**src/rtl/instr_encoder.sv**
```systemverilog
// instr_encoder: streaming RV32I field-to-word encoder with optional LUI+ADDI load-immediate expansion.
// Define INSTR_ENCODER_STATS_EN to add saturating stat_words / stat_errs counters.
module instr_encoder #(
    parameter int CHECK_ALIGN = 1,
    parameter int STAT_W      = 16
) (
    input  logic        clk,
    input  logic        rst_n,
    input  logic        in_valid,
    output logic        in_ready,
    input  logic [6:0]  in_opcode,
    input  logic [4:0]  in_rd,
    input  logic [4:0]  in_rs1,
    input  logic [4:0]  in_rs2,
    input  logic [2:0]  in_funct3,
    input  logic [6:0]  in_funct7,
    input  logic [31:0] in_imm,
    input  logic        in_expand,
    output logic        out_valid,
    input  logic        out_ready,
    output logic [31:0] out_instr,
    output logic        out_last,
    output logic        err_valid,
    output logic [1:0]  err_code
`ifdef INSTR_ENCODER_STATS_EN
    ,
    output logic [STAT_W-1:0] stat_words,
    output logic [STAT_W-1:0] stat_errs
`endif
);

    localparam logic [6:0] OP_LUI    = 7'b0110111;
    localparam logic [6:0] OP_AUIPC  = 7'b0010111;
    localparam logic [6:0] OP_JAL    = 7'b1101111;
    localparam logic [6:0] OP_JALR   = 7'b1100111;
    localparam logic [6:0] OP_LOAD   = 7'b0000011;
    localparam logic [6:0] OP_IMM    = 7'b0010011;
    localparam logic [6:0] OP_STORE  = 7'b0100011;
    localparam logic [6:0] OP_BRANCH = 7'b1100011;
    localparam logic [6:0] OP_REG    = 7'b0110011;

    typedef enum logic [1:0] {IDLE, EMIT, EMIT2} state_t;

    state_t      state_reg, state_next;
    logic [31:0] out_instr_reg, out_instr_next;
    logic [31:0] lo_instr_reg, lo_instr_next;
    logic        out_last_reg, out_last_next;
    logic        pending_lo_reg, pending_lo_next;
    logic        err_valid_reg, err_valid_next;
    logic [1:0]  err_code_reg, err_code_next;

    logic fmt_u, fmt_j, fmt_i, fmt_s, fmt_b, fmt_r;
    logic signed [31:0] imm_s;
    logic in_i_range, in_b_range, in_j_range;
    logic bad_opcode, bad_align, bad_range, do_expand;
    logic [1:0]  req_err;
    logic [19:0] lui_hi;
    logic [31:0] enc_word, first_word, addi_word;
    logic        accept, drain;

    always_comb begin
        fmt_u = 1'b0;
        fmt_j = 1'b0;
        fmt_i = 1'b0;
        fmt_s = 1'b0;
        fmt_b = 1'b0;
        fmt_r = 1'b0;
        case (in_opcode)
            OP_LUI, OP_AUIPC:         fmt_u = 1'b1;
            OP_JAL:                   fmt_j = 1'b1;
            OP_JALR, OP_LOAD, OP_IMM: fmt_i = 1'b1;
            OP_STORE:                 fmt_s = 1'b1;
            OP_BRANCH:                fmt_b = 1'b1;
            OP_REG:                   fmt_r = 1'b1;
            default:                  ;
        endcase
    end

    assign imm_s      = $signed(in_imm);
    assign in_i_range = (imm_s >= -32'sd2048) && (imm_s <= 32'sd2047);
    assign in_b_range = (imm_s >= -32'sd4096) && (imm_s <= 32'sd4094);
    assign in_j_range = (imm_s >= -32'sd1048576) && (imm_s <= 32'sd1048574);

    assign bad_opcode = !(fmt_u || fmt_j || fmt_i || fmt_s || fmt_b || fmt_r);
    assign bad_align  = (CHECK_ALIGN != 0) && (fmt_b || fmt_j) && in_imm[0];
    assign do_expand  = (in_opcode == OP_IMM) && (in_funct3 == 3'b000) && (in_rs1 == 5'd0)
                        && in_expand && !in_i_range;
    assign bad_range  = ((fmt_i || fmt_s) && !in_i_range && !do_expand)
                        || (fmt_b && !in_b_range)
                        || (fmt_j && !in_j_range)
                        || (fmt_u && (in_imm[11:0] != 12'd0));
    assign req_err    = bad_opcode ? 2'b11 : bad_align ? 2'b10 : bad_range ? 2'b01 : 2'b00;

    always_comb begin
        enc_word = {in_funct7, in_rs2, in_rs1, in_funct3, in_rd, in_opcode};
        if (fmt_u)
            enc_word = {in_imm[31:12], in_rd, in_opcode};
        else if (fmt_j)
            enc_word = {in_imm[20], in_imm[10:1], in_imm[11], in_imm[19:12], in_rd, in_opcode};
        else if (fmt_i)
            enc_word = {in_imm[11:0], in_rs1, in_funct3, in_rd, in_opcode};
        else if (fmt_s)
            enc_word = {in_imm[11:5], in_rs2, in_rs1, in_funct3, in_imm[4:0], in_opcode};
        else if (fmt_b)
            enc_word = {in_imm[12], in_imm[10:5], in_rs2, in_rs1, in_funct3,
                        in_imm[4:1], in_imm[11], in_opcode};
    end

    // Adding imm[11] to the upper part is (imm + 0x800) >> 12, compensating the sign-extended ADDI.
    assign lui_hi     = in_imm[31:12] + {19'd0, in_imm[11]};
    assign addi_word  = {in_imm[11:0], in_rd, 3'b000, in_rd, OP_IMM};
    assign first_word = do_expand ? {lui_hi, in_rd, OP_LUI} : enc_word;

    assign out_valid = (state_reg != IDLE);
    assign in_ready  = !pending_lo_reg && (!out_valid || out_ready);
    assign accept    = in_valid && in_ready;
    assign drain     = out_valid && out_ready;

    always_comb begin
        state_next      = state_reg;
        out_instr_next  = out_instr_reg;
        lo_instr_next   = lo_instr_reg;
        out_last_next   = out_last_reg;
        pending_lo_next = pending_lo_reg;
        err_valid_next  = 1'b0;
        err_code_next   = err_code_reg;
        if (drain && pending_lo_reg) begin
            out_instr_next  = lo_instr_reg;
            out_last_next   = 1'b1;
            pending_lo_next = 1'b0;
            state_next      = EMIT2;
        end else begin
            if (drain)
                state_next = IDLE;
            if (accept) begin
                if (req_err != 2'b00) begin
                    err_valid_next = 1'b1;
                    err_code_next  = req_err;
                end else begin
                    out_instr_next  = first_word;
                    out_last_next   = !do_expand;
                    pending_lo_next = do_expand;
                    lo_instr_next   = addi_word;
                    state_next      = EMIT;
                end
            end
        end
    end

    always_ff @(posedge clk) begin
        if (!rst_n) begin
            state_reg      <= IDLE;
            out_instr_reg  <= 32'd0;
            lo_instr_reg   <= 32'd0;
            out_last_reg   <= 1'b0;
            pending_lo_reg <= 1'b0;
            err_valid_reg  <= 1'b0;
            err_code_reg   <= 2'b00;
        end else begin
            state_reg      <= state_next;
            out_instr_reg  <= out_instr_next;
            lo_instr_reg   <= lo_instr_next;
            out_last_reg   <= out_last_next;
            pending_lo_reg <= pending_lo_next;
            err_valid_reg  <= err_valid_next;
            err_code_reg   <= err_code_next;
        end
    end

    assign out_instr = out_instr_reg;
    assign out_last  = out_last_reg;
    assign err_valid = err_valid_reg;
    assign err_code  = err_code_reg;

`ifdef INSTR_ENCODER_STATS_EN
    logic [1:0] stat_inc;
    assign stat_inc = {err_valid_reg, drain};

    for (genvar gi = 0; gi < 2; gi++) begin : g_stat
        logic [STAT_W-1:0] cnt_reg;
        always_ff @(posedge clk) begin
            if (!rst_n)
                cnt_reg <= '0;
            else if (stat_inc[gi] && (cnt_reg != '1))
                cnt_reg <= cnt_reg + {{(STAT_W-1){1'b0}}, 1'b1};
        end
    end

    assign stat_words = g_stat[0].cnt_reg;
    assign stat_errs  = g_stat[1].cnt_reg;
`endif

endmodule
```
**config.mk**
```make
export PLATFORM = ihp-sg13g2
export DESIGN_NAME = instr_encoder
export DESIGN_NICKNAME = d
export VERILOG_FILES = /design/src/rtl/instr_encoder.sv
export SDC_FILE = /design/constraint.sdc
export NUM_CORES = 1
export LEC_CHECK = 0
export BUFFER_PORTS_ARGS = -buffer_cell sg13g2_buf_1
export CAP_MARGIN = 20
export CORE_ASPECT_RATIO = 1.4
export CORE_UTILIZATION = 31
export CTS_CLUSTER_DIAMETER = 30
export DETAILED_ROUTE_END_ITERATION = 10
export SLEW_MARGIN = 20
export SYNTH_ARGS = -nofsm -noshare
export SYNTH_HDL_FRONTEND = slang
export SYNTH_SLANG_ARGS = --single-unit
```
**constraint.sdc**
```tcl
create_clock -name clk -period 4.1 [get_ports clk]
set_input_delay 0.82 -clock clk [delete_from_list [all_inputs] [get_ports clk]]
set_output_delay 0.82 -clock clk [all_outputs]
set_load 0.01 [all_outputs]
```
# After elaboration in Yosys (flattened, before gate mapping)
# Cells that the tools add are included.
# W data, S select, Z words.
[totals]
register_bits = 64
output_inout_bits = 38
elab_cells = 103
[op_classes]
add_sub_neg = 1
n_lt_le_gt_ge = 6
n_eq_ne = 10
n_mux = 26
n_bitwise = 4
reduce_logical = 48
[ops]
columns = ["cell", "count"]
rows = [
  ["$mux W32", 9],
  ["$ge A32 B12 Y1 const B", 1],
  ["$ge A32 B13 Y1 const B", 1],
  ["$ge A32 B21 Y1 const B", 1],
  ["$le A32 B12 Y1 const B", 1],
  ["$le A32 B13 Y1 const B", 1],
  ["$le A32 B21 Y1 const B", 1],
  ["$eq A7 B6 Y1 const B", 3],
  ["$eq A7 B7 Y1 const B", 3],
  ["$add A20 B1 Y20", 1],
  ["$logic_and A1 B1 Y1", 17],
  ["$eq A7 B5 Y1 const B", 2],
  ["$mux W2", 6],
  ["$reduce_bool A12 Y1", 1],
  ["$logic_or A1 B1 Y1", 11],
  ["$mux W1", 11],
  ["$eq A7 B2 Y1 const B", 1],
  ["$logic_not A1 Y1", 6],
  ["$reduce_and A3 Y1", 2],
  ["$reduce_bool A2 Y1", 3],
  ["$reduce_or A3 Y1", 2],
  ["$logic_not A5 Y1", 1],
  ["$not A1 Y1", 4],
  ["$reduce_and A2 Y1", 2],
  ["3 further kinds", 4],
]

# Longest topological paths before layout
# Gate-level depths: netlist (run 1).
[depth]
depth_word = 17
depth_mapped = 12

# Worst setup path after synthesis (run 1)
# OpenSTA, ideal clock, no wires.
[synth_path]
path_type = "input to register"
from = "input port in_imm[20]"
to = "register out_last_reg, in the netlist out_last"
setup_ps = 126
arrival_ps = 2124
setup_slack_ps = 1849
cell_stages = 10
cell_sequence = "buf_8 -> nor4_2 -> nand4_1 -> nor4_2 -> nor4_2 -> nor4_2 -> buf_8 -> buf_8 -> mux2_1 -> a21oi_1"
[synth_via]
elab_chain_cells = 15
word_cells_on_any_way = 30
cone_classes = "order compare (6); eq/ne (1); mux (6); reduce/logical (17)"
[synth_lines]
columns = ["element", "line_no", "text"]
rows = [
  ["from (decl)", "17", "input logic [31:0] in_imm,"],
  ["$ge A32 B12 Y1 / $le A32 B12 Y1 (equally long branches)", "80", "assign in_i_range = (imm_s >= -32'sd2048) && (imm_s <= 32'sd2047);"],
  ["$logic_and A1 B1 Y1", "80", ""],
  ["$logic_not A1 Y1", "87, 88", ""],
  ["$logic_and A1 B1 Y1", "87", "&& in_expand && !in_i_range;"],
  ["$logic_not A1 Y1", "88, 141", ""],
  ["$logic_and A1 B1 Y1", "88", "assign bad_range = ((fmt_i || fmt_s) && !in_i_range && !do_expand)"],
  ["$logic_or A1 B1 Y1", "89", "|| (fmt_b && !in_b_range)"],
  ["$logic_or A1 B1 Y1", "90", "|| (fmt_j && !in_j_range)"],
  ["$logic_or A1 B1 Y1", "91", "|| (fmt_u && (in_imm[11:0] != 12'd0));"],
  ["$mux W1", "92", "assign req_err = bad_opcode ? 2'b11 : bad_align ? 2'b10 : bad_range ? 2'b01 : 2'b00;"],
  ["$mux W2 (2 in series)", "92", ""],
  ["$reduce_bool A2 Y1", "136", "if (req_err != 2'b00) begin"],
  ["$ne A2 B2 Y1 (no line)", "--", ""],
  ["$reduce_and A2 Y1 (no line)", "--", ""],
  ["to (signal assigned)", "163", "out_last_reg <= out_last_next;"],
  ["to (decl)", "47", "logic out_last_reg, out_last_next;"],
]
# Parallel ways exist; a longest one is shown, timed or not. The select of a mux whose other input is x is not followed.
# A chain may end at the register's enable or synchronous reset.

# Worst setup path in the final report (run 1)
[layout_path]
from = "input port in_imm[20]"
to = "register out_instr_reg[24], in the netlist out_instr[24]"
[layout_via]
elab_chain_cells = 15
word_cells_on_any_way = 32
cone_classes = "add/sub (1); order compare (6); eq/ne (1); mux (7); reduce/logical (17)"
[layout_lines]
columns = ["element", "line_no", "text"]
rows = [
  ["$ge A32 B12 Y1 / $le A32 B12 Y1 (equally long branches)", "80", ""],
  ["$logic_and A1 B1 Y1", "80", ""],
  ["$logic_not A1 Y1", "87, 88", ""],
  ["$logic_and A1 B1 Y1", "87", ""],
  ["$logic_not A1 Y1", "88", ""],
  ["$logic_and A1 B1 Y1", "88", ""],
  ["$logic_or A1 B1 Y1", "89", ""],
  ["$logic_or A1 B1 Y1", "90", ""],
  ["$logic_or A1 B1 Y1", "91", ""],
  ["$mux W1", "92", ""],
  ["$mux W2 (2 in series)", "92", ""],
  ["$reduce_bool A2 Y1", "136", ""],
  ["$ne A2 B2 Y1 (no line)", "--", ""],
  ["$reduce_and A2 Y1 (no line)", "--", ""],
  ["to (signal assigned)", "161", "out_instr_reg <= out_instr_next;"],
  ["to (decl)", "45", "logic [31:0] out_instr_reg, out_instr_next;"],
]
# Parallel ways exist; a longest one is shown, timed or not. The select of a mux whose other input is x is not followed.

==> results of run 1 <==
==> worst max path at each step <==
stage,slack [ns],cells after the start,startpoint,to
2_1_floorplan,1.85,10,in_imm[20],out_last$_SDFFE_PN0P_
3_3_place_gp,1.24,11,in_imm[20],out_instr[24]$_SDFFE_PN0P_
3_5_place_dp,1.15,11,in_imm[20],out_instr[21]$_SDFFE_PN0P_
4_1_cts,1.45,11,in_imm[20],out_instr[21]$_SDFFE_PN0P_
5_1_grt,1.22,11,in_imm[20],out_instr[21]$_SDFFE_PN0P_
6_report,1.41,11,in_imm[20],out_instr[24]$_SDFFE_PN0P_
==> routing by layer <==
layer	up-vias	share of wire
Metal1	2225	-
Metal2	1979	0.50
Metal3	145	0.44
Metal4	2	0.056
Metal5	-	0.00068
==> where the power goes <==
part	internal, W	total, W	switching [W]
Clock	0.000587	0.000809	0.000221
Combinational	0.0000353	0.000105	0.0000696
Sequential	0.000765	0.000768	0.00000287
Total	0.00139	0.00168	0.000293
==> critical path: stages <==
cell and delay [ns]:
buf_1 0.13, nor4_2 0.15, nand4_1 0.32, nor4_2 0.29
nor4_2 0.13, nor4_2 0.18, buf_1 0.20, buf_1 0.21
buf_1 0.22, o21ai_1 0.10, a21o_1 0.11
==> cells by family after synthesis <==
group	Yosys count	synth area share
flip-flops	57	0.375
AO/OA/AOI/OAI	138	0.187
multiplexers	19	0.0463
XOR/XNOR	1	0.00195
other	1	0.000975
AND/OR/NAND/NOR	229	0.292
buffers and inverters	75	0.0958
==> per-stage QoR <==
step	std cells	hold WS (ns)	power (W)	cell area [um2]	setup WS [ns]
final	704	0.293	0.00168	9170	1.41
after global routing	704	0.310	0.00173	9170	1.22
after CTS	704	0.294	0.00169	9170	1.45
after detailed placement	680	0.286	0.000878	8380	1.15
after global placement	680	0.281	0.000878	8380	1.24
after floorplan	576	0.272	0.000833	7850	1.85
==> synthesized netlist by cell type, types with 18 or more instances <==
library cell | count | area (um2)
inv_1 | 29 | 158
a21oi_1 | 50 | 454
nor2_1 | 18 | 131
mux2_1 | 19 | 345
dfrbpq_1 | 57 | 2790
buf_1 | 22 | 160
nand3_1 | 29 | 263
nor3_1 | 24 | 218
nand2_1 | 63 | 457
nor4_1 | 21 | 229
o21ai_1 | 53 | 481
==> area by class of cell <==
class,count,area (um2)
tie cells,57,414
repair buffers,150,1090
inverters,29,158
fillers,1580,14500
clock inverters,7,38.1
flip-flops and latches,57,2790
multi-input cells,387,3930
clock buffers,17,749
==> flow_summary.toml, run 1 <==
[place]
hpwl_um = 16900
numPortBuffers = 106
gp_congestion = 0.534

[grt]
metal2_usage = 0.200
grt_overflow_total = 0
antenna_found_initial = 0
gr-usage-metal4 = 0.00290
grt_max_degree = 17
grt_pass1_wl_um = 31200
top_usage_layer = "Metal2"
grt_usage = 0.0776
globalRoutemetal3Util = 0.118
grt_pass1_vias = 4443

[synthesis]
synth_cells = 520
ys.flop_type = "dfrbpq_1"
syn_area_um2 = 7440
ys_warn_count = 1
synth.ff_latch_count = 57
yosysSeqAreaShare = 0.375
yosysUniqueCellTypes = 33
synth_area_per_cell_um2 = 14.3

[sta]
fmax_ghz = 0.371
drv_fanout = 1
finalClockSkew_ns = 0.00518
hold_violations = 0
slew_violations = 0
min_period_over_period = 0.657
slew_headroom = 0.815
worst_pin_slew_ns = 0.464
setup_viol = 0
rsz0062_at_grt = "false"
min_period_ns = 2.69
tns_ns = 0

[finish]
largest_reg_flops = 32
antennaDiodeCount = 0
area_delta_synth_final_pct = 23.2
final_util = 0.387
nets = 768
final_cell_mix = "buf_1, nand2_1, dfrbpq_1, tiehi, o21ai_1"
layout_commonest_cell = "buf_1"
drive_gt1_frac = 0.0384

[floorplan]
die_h_um = 218
row_count = 48
die_x_um = 166
n_tap_cell = 0
initial_core_util = 0.314
dieArea_um2 = 36200
core_area_um2 = 23700
ios = 107

[routing]
ant_nets = 0
dr_wl_metal3_um = 9070
metal2_length_um = 10400
via_count = 4351
drt_iter0_drc = 341
wl_per_cell_um = 29.3
drc = 0
vias_per_cell = 6.18
first_pass_iters = 4
dr_wl_metal4_um = 1150
routed_wl_um = 20700

[clock_tree]
clkLatencyLatePin_ns = 0.29
cts-htree-levels = 4
cts_root_buffer = "buf_8"
post_cts_resized = 0
clk_pin_slew_ns = 0.03
cts_setup_buffers = 0
cts_sinks = 57
hold_buffers = 0
numCtsBuffers = 17
cts_tree = "built"
clk_path_buf_depth = 2

[power_and_ir_drop]
power.leakage_nw = 936
p_per_area_nw_per_um2 = 183
irDropWorstVdd_mv = 2.07

[min_path]
min_to = "lo_instr_reg[30]$_SDFFE_PN0P_"
hold_depth = 2
worstHoldStart = "lo_instr_reg[30]$_SDFFE_PN0P_"
worstHoldPathType = "register to register"

[run]
cap_viol_max_count = 0

[outcome]
violations = "max-fanout violations"
status = "complete, but fails checks"

[setup_path]
reg2regPathDepth = 10
cp.arrival_ns = 2.87
cp_max_fo = 8
startpoint_type = "input port"
r2r-start = "state_reg[0]$_SDFF_PP0_"
rrSetupSlack_ns = 2.22
rr_endpoint = "out_instr[24]$_SDFFE_PN0P_"
end_kind = "register"
crit_required_ns = 4.27
crit_type = "input port to register"
Power figures use the tool's default switching activity.
==> run 2: changes to the inputs <==
==> constraint.sdc (replaced) <==
create_clock -name clk -period 2.4 [get_ports clk]
set_input_delay 0.48 -clock clk [delete_from_list [all_inputs] [get_ports clk]]
set_output_delay 0.48 -clock clk [all_outputs]
set_load 0.01 [all_outputs]
==> flow_summary.toml, run 2 (synthesized netlist as in run 1, its figures left out) <==
[grt]
grt_max_degree = 17
grt_pass1_vias = 4496
antenna_found_initial = 0
grt_usage = 0.0778
grt_pass1_wl_um = 31000
grt_overflow_total = 0

[routing]
dr_wl_metal3_um = 8780
drt_iter0_drc = 244
routed_wl_um = 20800
wl_per_cell_um = 28.8
drc = 0
first_pass_iters = 4
metal2_length_um = 10700
via_count = 4407
routed.top_layer = "Metal5"
dr_wl_metal4_um = 1270
vias_per_cell = 6.10
ant_nets = 0

[floorplan]
initial_core_util = 0.314
row_count = 48
ios = 107
n_tap_cell = 0
die_h_um = 218
die_x_um = 166
dieArea_um2 = 36200
core_area_um2 = 23700

[finish]
final_cells = 722
antennaDiodeCount = 0
drive_gt1_frac = 0.0499
multiInputGateArea_um2 = 3930
num-fill-cells = 1583
nets = 786
layout_commonest_cell = "buf_1"
largest_reg_flops = 32
stdcell_area_um2 = 9360
final_cell_mix = "buf_1, nand2_1, dfrbpq_1, tiehi, o21ai_1"
area_delta_synth_final_pct = 25.8
register_area_um2 = 2790

[outcome]
violations = "max-fanout violations"
status = "complete, but fails checks"

[sta]
tns_ns = 0
fmax_ghz = 0.496
setup_viol = 0
finalClockSkew_ns = 0.00840
min_period_ns = 2.01
rsz0062_at_grt = "false"
slew_violations = 0
worst_pin_slew_ns = 0.403
drv_fanout = 1
slew_headroom = 0.839
min_period_over_period = 0.839
hold_ws_ns = 0.293
hold_violations = 0

[min_path]
worstHoldStart = "lo_instr_reg[27]$_SDFFE_PN0P_"
worstHoldPathType = "register to register"
hold_depth = 2
min_to = "lo_instr_reg[27]$_SDFFE_PN0P_"

[power_and_ir_drop]
irDropWorstVdd_mv = 8.55
power.leakage_nw = 924
power.internal_w = 0.00237
pwr-share-comb = 0.063
power_frac_seq = 0.455
p_clk_frac = 0.482
p_sw_frac = 0.177
p_per_area_nw_per_um2 = 308
power.switching_w = 0.000511
p_total_w = 0.00289

[setup_path]
crit_chain = "buf_1, nor4_2, nand4_1, nor4_1, nor2_1, nor4_2, buf_1, buf_1, o21ai_1, a21o_1"
cp.arrival_ns = 2.19
path_common_cell = "buf_1"
critPathSlowestCell = "nand4_1"
cp_max_fo = 8
startpoint_type = "input port"
r2r-start = "state_reg[0]$_SDFF_PP0_"
crit_required_ns = 2.58
rr_endpoint = "out_instr[30]$_SDFFE_PN0P_"
crit_type = "input port to register"
crit_path_max_incr_delay_ns = 0.26
end_kind = "register"
reg2regPathDepth = 9
rrSetupSlack_ns = 0.71

[clock_tree]
hold_buffers = 0
cts_sinks = 57
clk_pin_slew_ns = 0.03
post_cts_resized = 0
clkLatencyLatePin_ns = 0.29
numCtsBuffers = 17
cts-htree-levels = 4
clk_path_buf_depth = 2
cts_root_buffer = "buf_8"
cts_setup_buffers = 0
cts_tree = "built"

[place]
place_area_um2 = 8570
gp_congestion = 0.538
dp_cells = 698
numPortBuffers = 106
hpwl_um = 17300

[run]
cap_viol_max_count = 0
-- run 2: critical path: cells and delay by family --
family	cells	cell delay, ns
AOI/OAI and AO/OA	2	0.22
and+or+nand+nor	5	0.94
buffers and inverters	3	0.55
-- run 2: cell type report --
cell class / count / area share
clock buffer: 17 / 0.0801
clock inverter: 7 / 0.00407
inverter: 29 / 0.0169
multi-input combinational: 387 / 0.420
sequential: 57 / 0.298
tie: 57 / 0.0442
timing repair buffer: 168 / 0.137
-- run 2: metal layers --
metal   vias up  GRT usage
Metal1     2248          -
Metal2     2010      0.201
Metal3      145      0.114
Metal4        4    0.00768
Metal5        -          0
-- run 2: per-stage QoR --
step	util	worst slack [ns]
2_1_floorplan	-	0.489
3_3_place_gp	0.362	0.156
3_5_place_dp	0.362	0.107
4_1_cts	0.395	0.416
5_1_grt	0.395	0.229
6_report	0.395	0.385
-- run 2: worst max-delay path by stage --
stage | startpoint | end
5_1_grt | in_imm[25] | out_instr[24]$_SDFFE_PN0P_
3_3_place_gp | in_imm[20] | out_instr[24]$_SDFFE_PN0P_
3_5_place_dp | in_imm[20] | out_instr[30]$_SDFFE_PN0P_
6_report | in_imm[20] | out_instr[30]$_SDFFE_PN0P_
2_1_floorplan | in_imm[20] | out_last$_SDFFE_PN0P_
4_1_cts | in_imm[20] | out_instr[30]$_SDFFE_PN0P_
-- run 2: power by group through the flow --
| stage | registers [W] | clock network [W] | logic, W |
|---|---|---|---|
| 6_report | 0.00131 | 0.00139 | 0.000183 |
| 5_1_grt | 0.00131 | 0.00145 | 0.000204 |
| 4_1_cts | 0.00131 | 0.00141 | 0.000181 |
| 3_5_place_dp | 0.00132 | 0 | 0.000180 |
| 3_3_place_gp | 0.00132 | 0 | 0.000181 |
| 2_1_floorplan | 0.00132 | 0 | 0.0000986 |
==> run 3: changes to the inputs <==
==> constraint.sdc (replaced) <==
create_clock -name clk -period 1.7 [get_ports clk]
set_input_delay 0.34 -clock clk [delete_from_list [all_inputs] [get_ports clk]]
set_output_delay 0.34 -clock clk [all_outputs]
set_load 0.01 [all_outputs]
==> flow_summary.toml, run 3 (synthesized netlist as in run 1, its figures left out) <==
[floorplan]
row_count = 48
n_tap_cell = 0
die_h_um = 218
core_area_um2 = 23700
initial_core_util = 0.314
dieArea_um2 = 36200
ios = 107
die_x_um = 166

[run]
cap_viol_max_count = 0

[place]
numPortBuffers = 106
hpwl_um = 17800
place_area_um2 = 9680
gp_congestion = 0.537

[power_and_ir_drop]
p_per_area_nw_per_um2 = 386
power.leakage_nw = 863
irDropWorstVdd_mv = 8.88

[sta]
hold_violations = 0
fmax_ghz = 0.616
slew_headroom = 0.895
drv_fanout = 1
worst_pin_slew_ns = 0.264
setup_viol = 0
min_period_ns = 1.62
min_period_over_period = 0.955
finalClockSkew_ns = 0.00813
tns_ns = 0
slew_violations = 0

[setup_path]
crit_required_ns = 1.86
path_common_cell = "buf_2"
cp_max_fo = 6
crit_path_max_incr_delay_ns = 0.23
crit_chain = "buf_1, or3_1, nor4_2, buf_2, nand3_1, buf_4, nor3_2, buf_8, buf_2, a22oi_1, and3_1, o21ai_1"
crit_buf_inv = 5
crit_family = "simple AND/OR/NAND/NOR gates"
end_kind = "register"
crit_type = "input port to register"
critPathSlowestCell = "nor3_2"
cp.arrival_ns = 1.78
startpoint_type = "input port"

[routing]
drc = 0
via_count = 4871
dr_wl_metal4_um = 746
ant_nets = 0
first_pass_iters = 5
dr_wl_metal3_um = 9090
routed_wl_um = 21300
metal2_length_um = 11400
vias_per_cell = 5.72
drt_iter0_drc = 304
wl_per_cell_um = 25.0

[finish]
nets = 916
stdcell_area_um2 = 10600
antennaDiodeCount = 0
final_cell_mix = "buf_1, nand2_1, dfrbpq_1, tiehi, o21ai_1"
drive_gt1_frac = 0.102
area_delta_synth_final_pct = 43.1
largest_reg_flops = 32
layout_commonest_cell = "buf_1"

[clock_tree]
hold_buffers = 0
cts-htree-levels = 4
numCtsBuffers = 17
cts_sinks = 57
cts_tree = "built"
clk_path_buf_depth = 2
cts_root_buffer = "buf_8"
clkLatencyLatePin_ns = 0.29
clk_pin_slew_ns = 0.03

[grt]
grt_pass1_vias = 4927
grt_usage = 0.0796
grt_overflow_total = 0
grt_pass1_wl_um = 32300
antenna_found_initial = 0
grt_max_degree = 17

[min_path]
worstHoldPathType = "input port to register"

[outcome]
violations = "max-fanout violations"
status = "complete, but fails checks"
[run 3: power by group]
part	switching, W	total, W	internal (W)
registers	0.00000740	0.00185	0.00185
clock network	0.000518	0.00194	0.00142
logic	0.000185	0.000316	0.000131
[run 3: layer usage]
metal,GRT usage,part of all wire
Metal2,0.209,0.54
Metal3,0.120,0.43
Metal4,0.000252,0.035
Metal5,0,0.00089
[run 3: tightest hold or removal path: cells and delay by family]
kind                   cells  cell delay [ns]
AO/OA/AOI/OAI              1             0.06
buffers and inverters      1             0.06
AND/OR/NAND/NOR            1             0.04
[run 3: area by class of cell]
type | count | area [um2]
Fill cell | 1514 | 13000
Multi-Input combinational cell | 387 | 3990
Sequential cell | 57 | 2790
Timing Repair Buffer | 298 | 2500
Clock buffer | 17 | 749
Tie cell | 57 | 414
Inverter | 29 | 158
Clock inverter | 7 | 38.1
[run 3: path summary, 6_finish.rpt]
kind                            startpoint                            end  slack (ns)  cells past startpoint
max reg2reg        state_reg[0]$_SDFF_PP0_     out_instr[16]$_SDFFE_PN0P_        0.18                     10
min reg2reg  lo_instr_reg[20]$_SDFFE_PN0P_  lo_instr_reg[20]$_SDFFE_PN0P_        0.29                      2
max                           in_opcode[2]     out_instr[16]$_SDFFE_PN0P_        0.08                     12
min                               in_rd[1]  lo_instr_reg[16]$_SDFFE_PN0P_        0.24                      3
[run 3: what timing repair did]
action                                  4_1_cts  5_1_grt
endpoints found under the setup margin        0       36
setup buffers                                 0        6
resized for setup                             0       23
[run 3: through the flow]
stage | hold WS [ns] | cells | power (W) | setup WS (ns) | utilization
after floorplan | 0.272 | 576 | 0.00201 | -0.00675 | -
after global placement | 0.283 | 822 | 0.00217 | -0.234 | 0.409
after detailed placement | 0.288 | 822 | 0.00217 | -0.245 | 0.409
after CTS | 0.225 | 846 | 0.00412 | 0.0329 | 0.442
after global routing | 0.215 | 852 | 0.00422 | -0.00814 | 0.449
final | 0.240 | 852 | 0.00410 | 0.0759 | 0.449
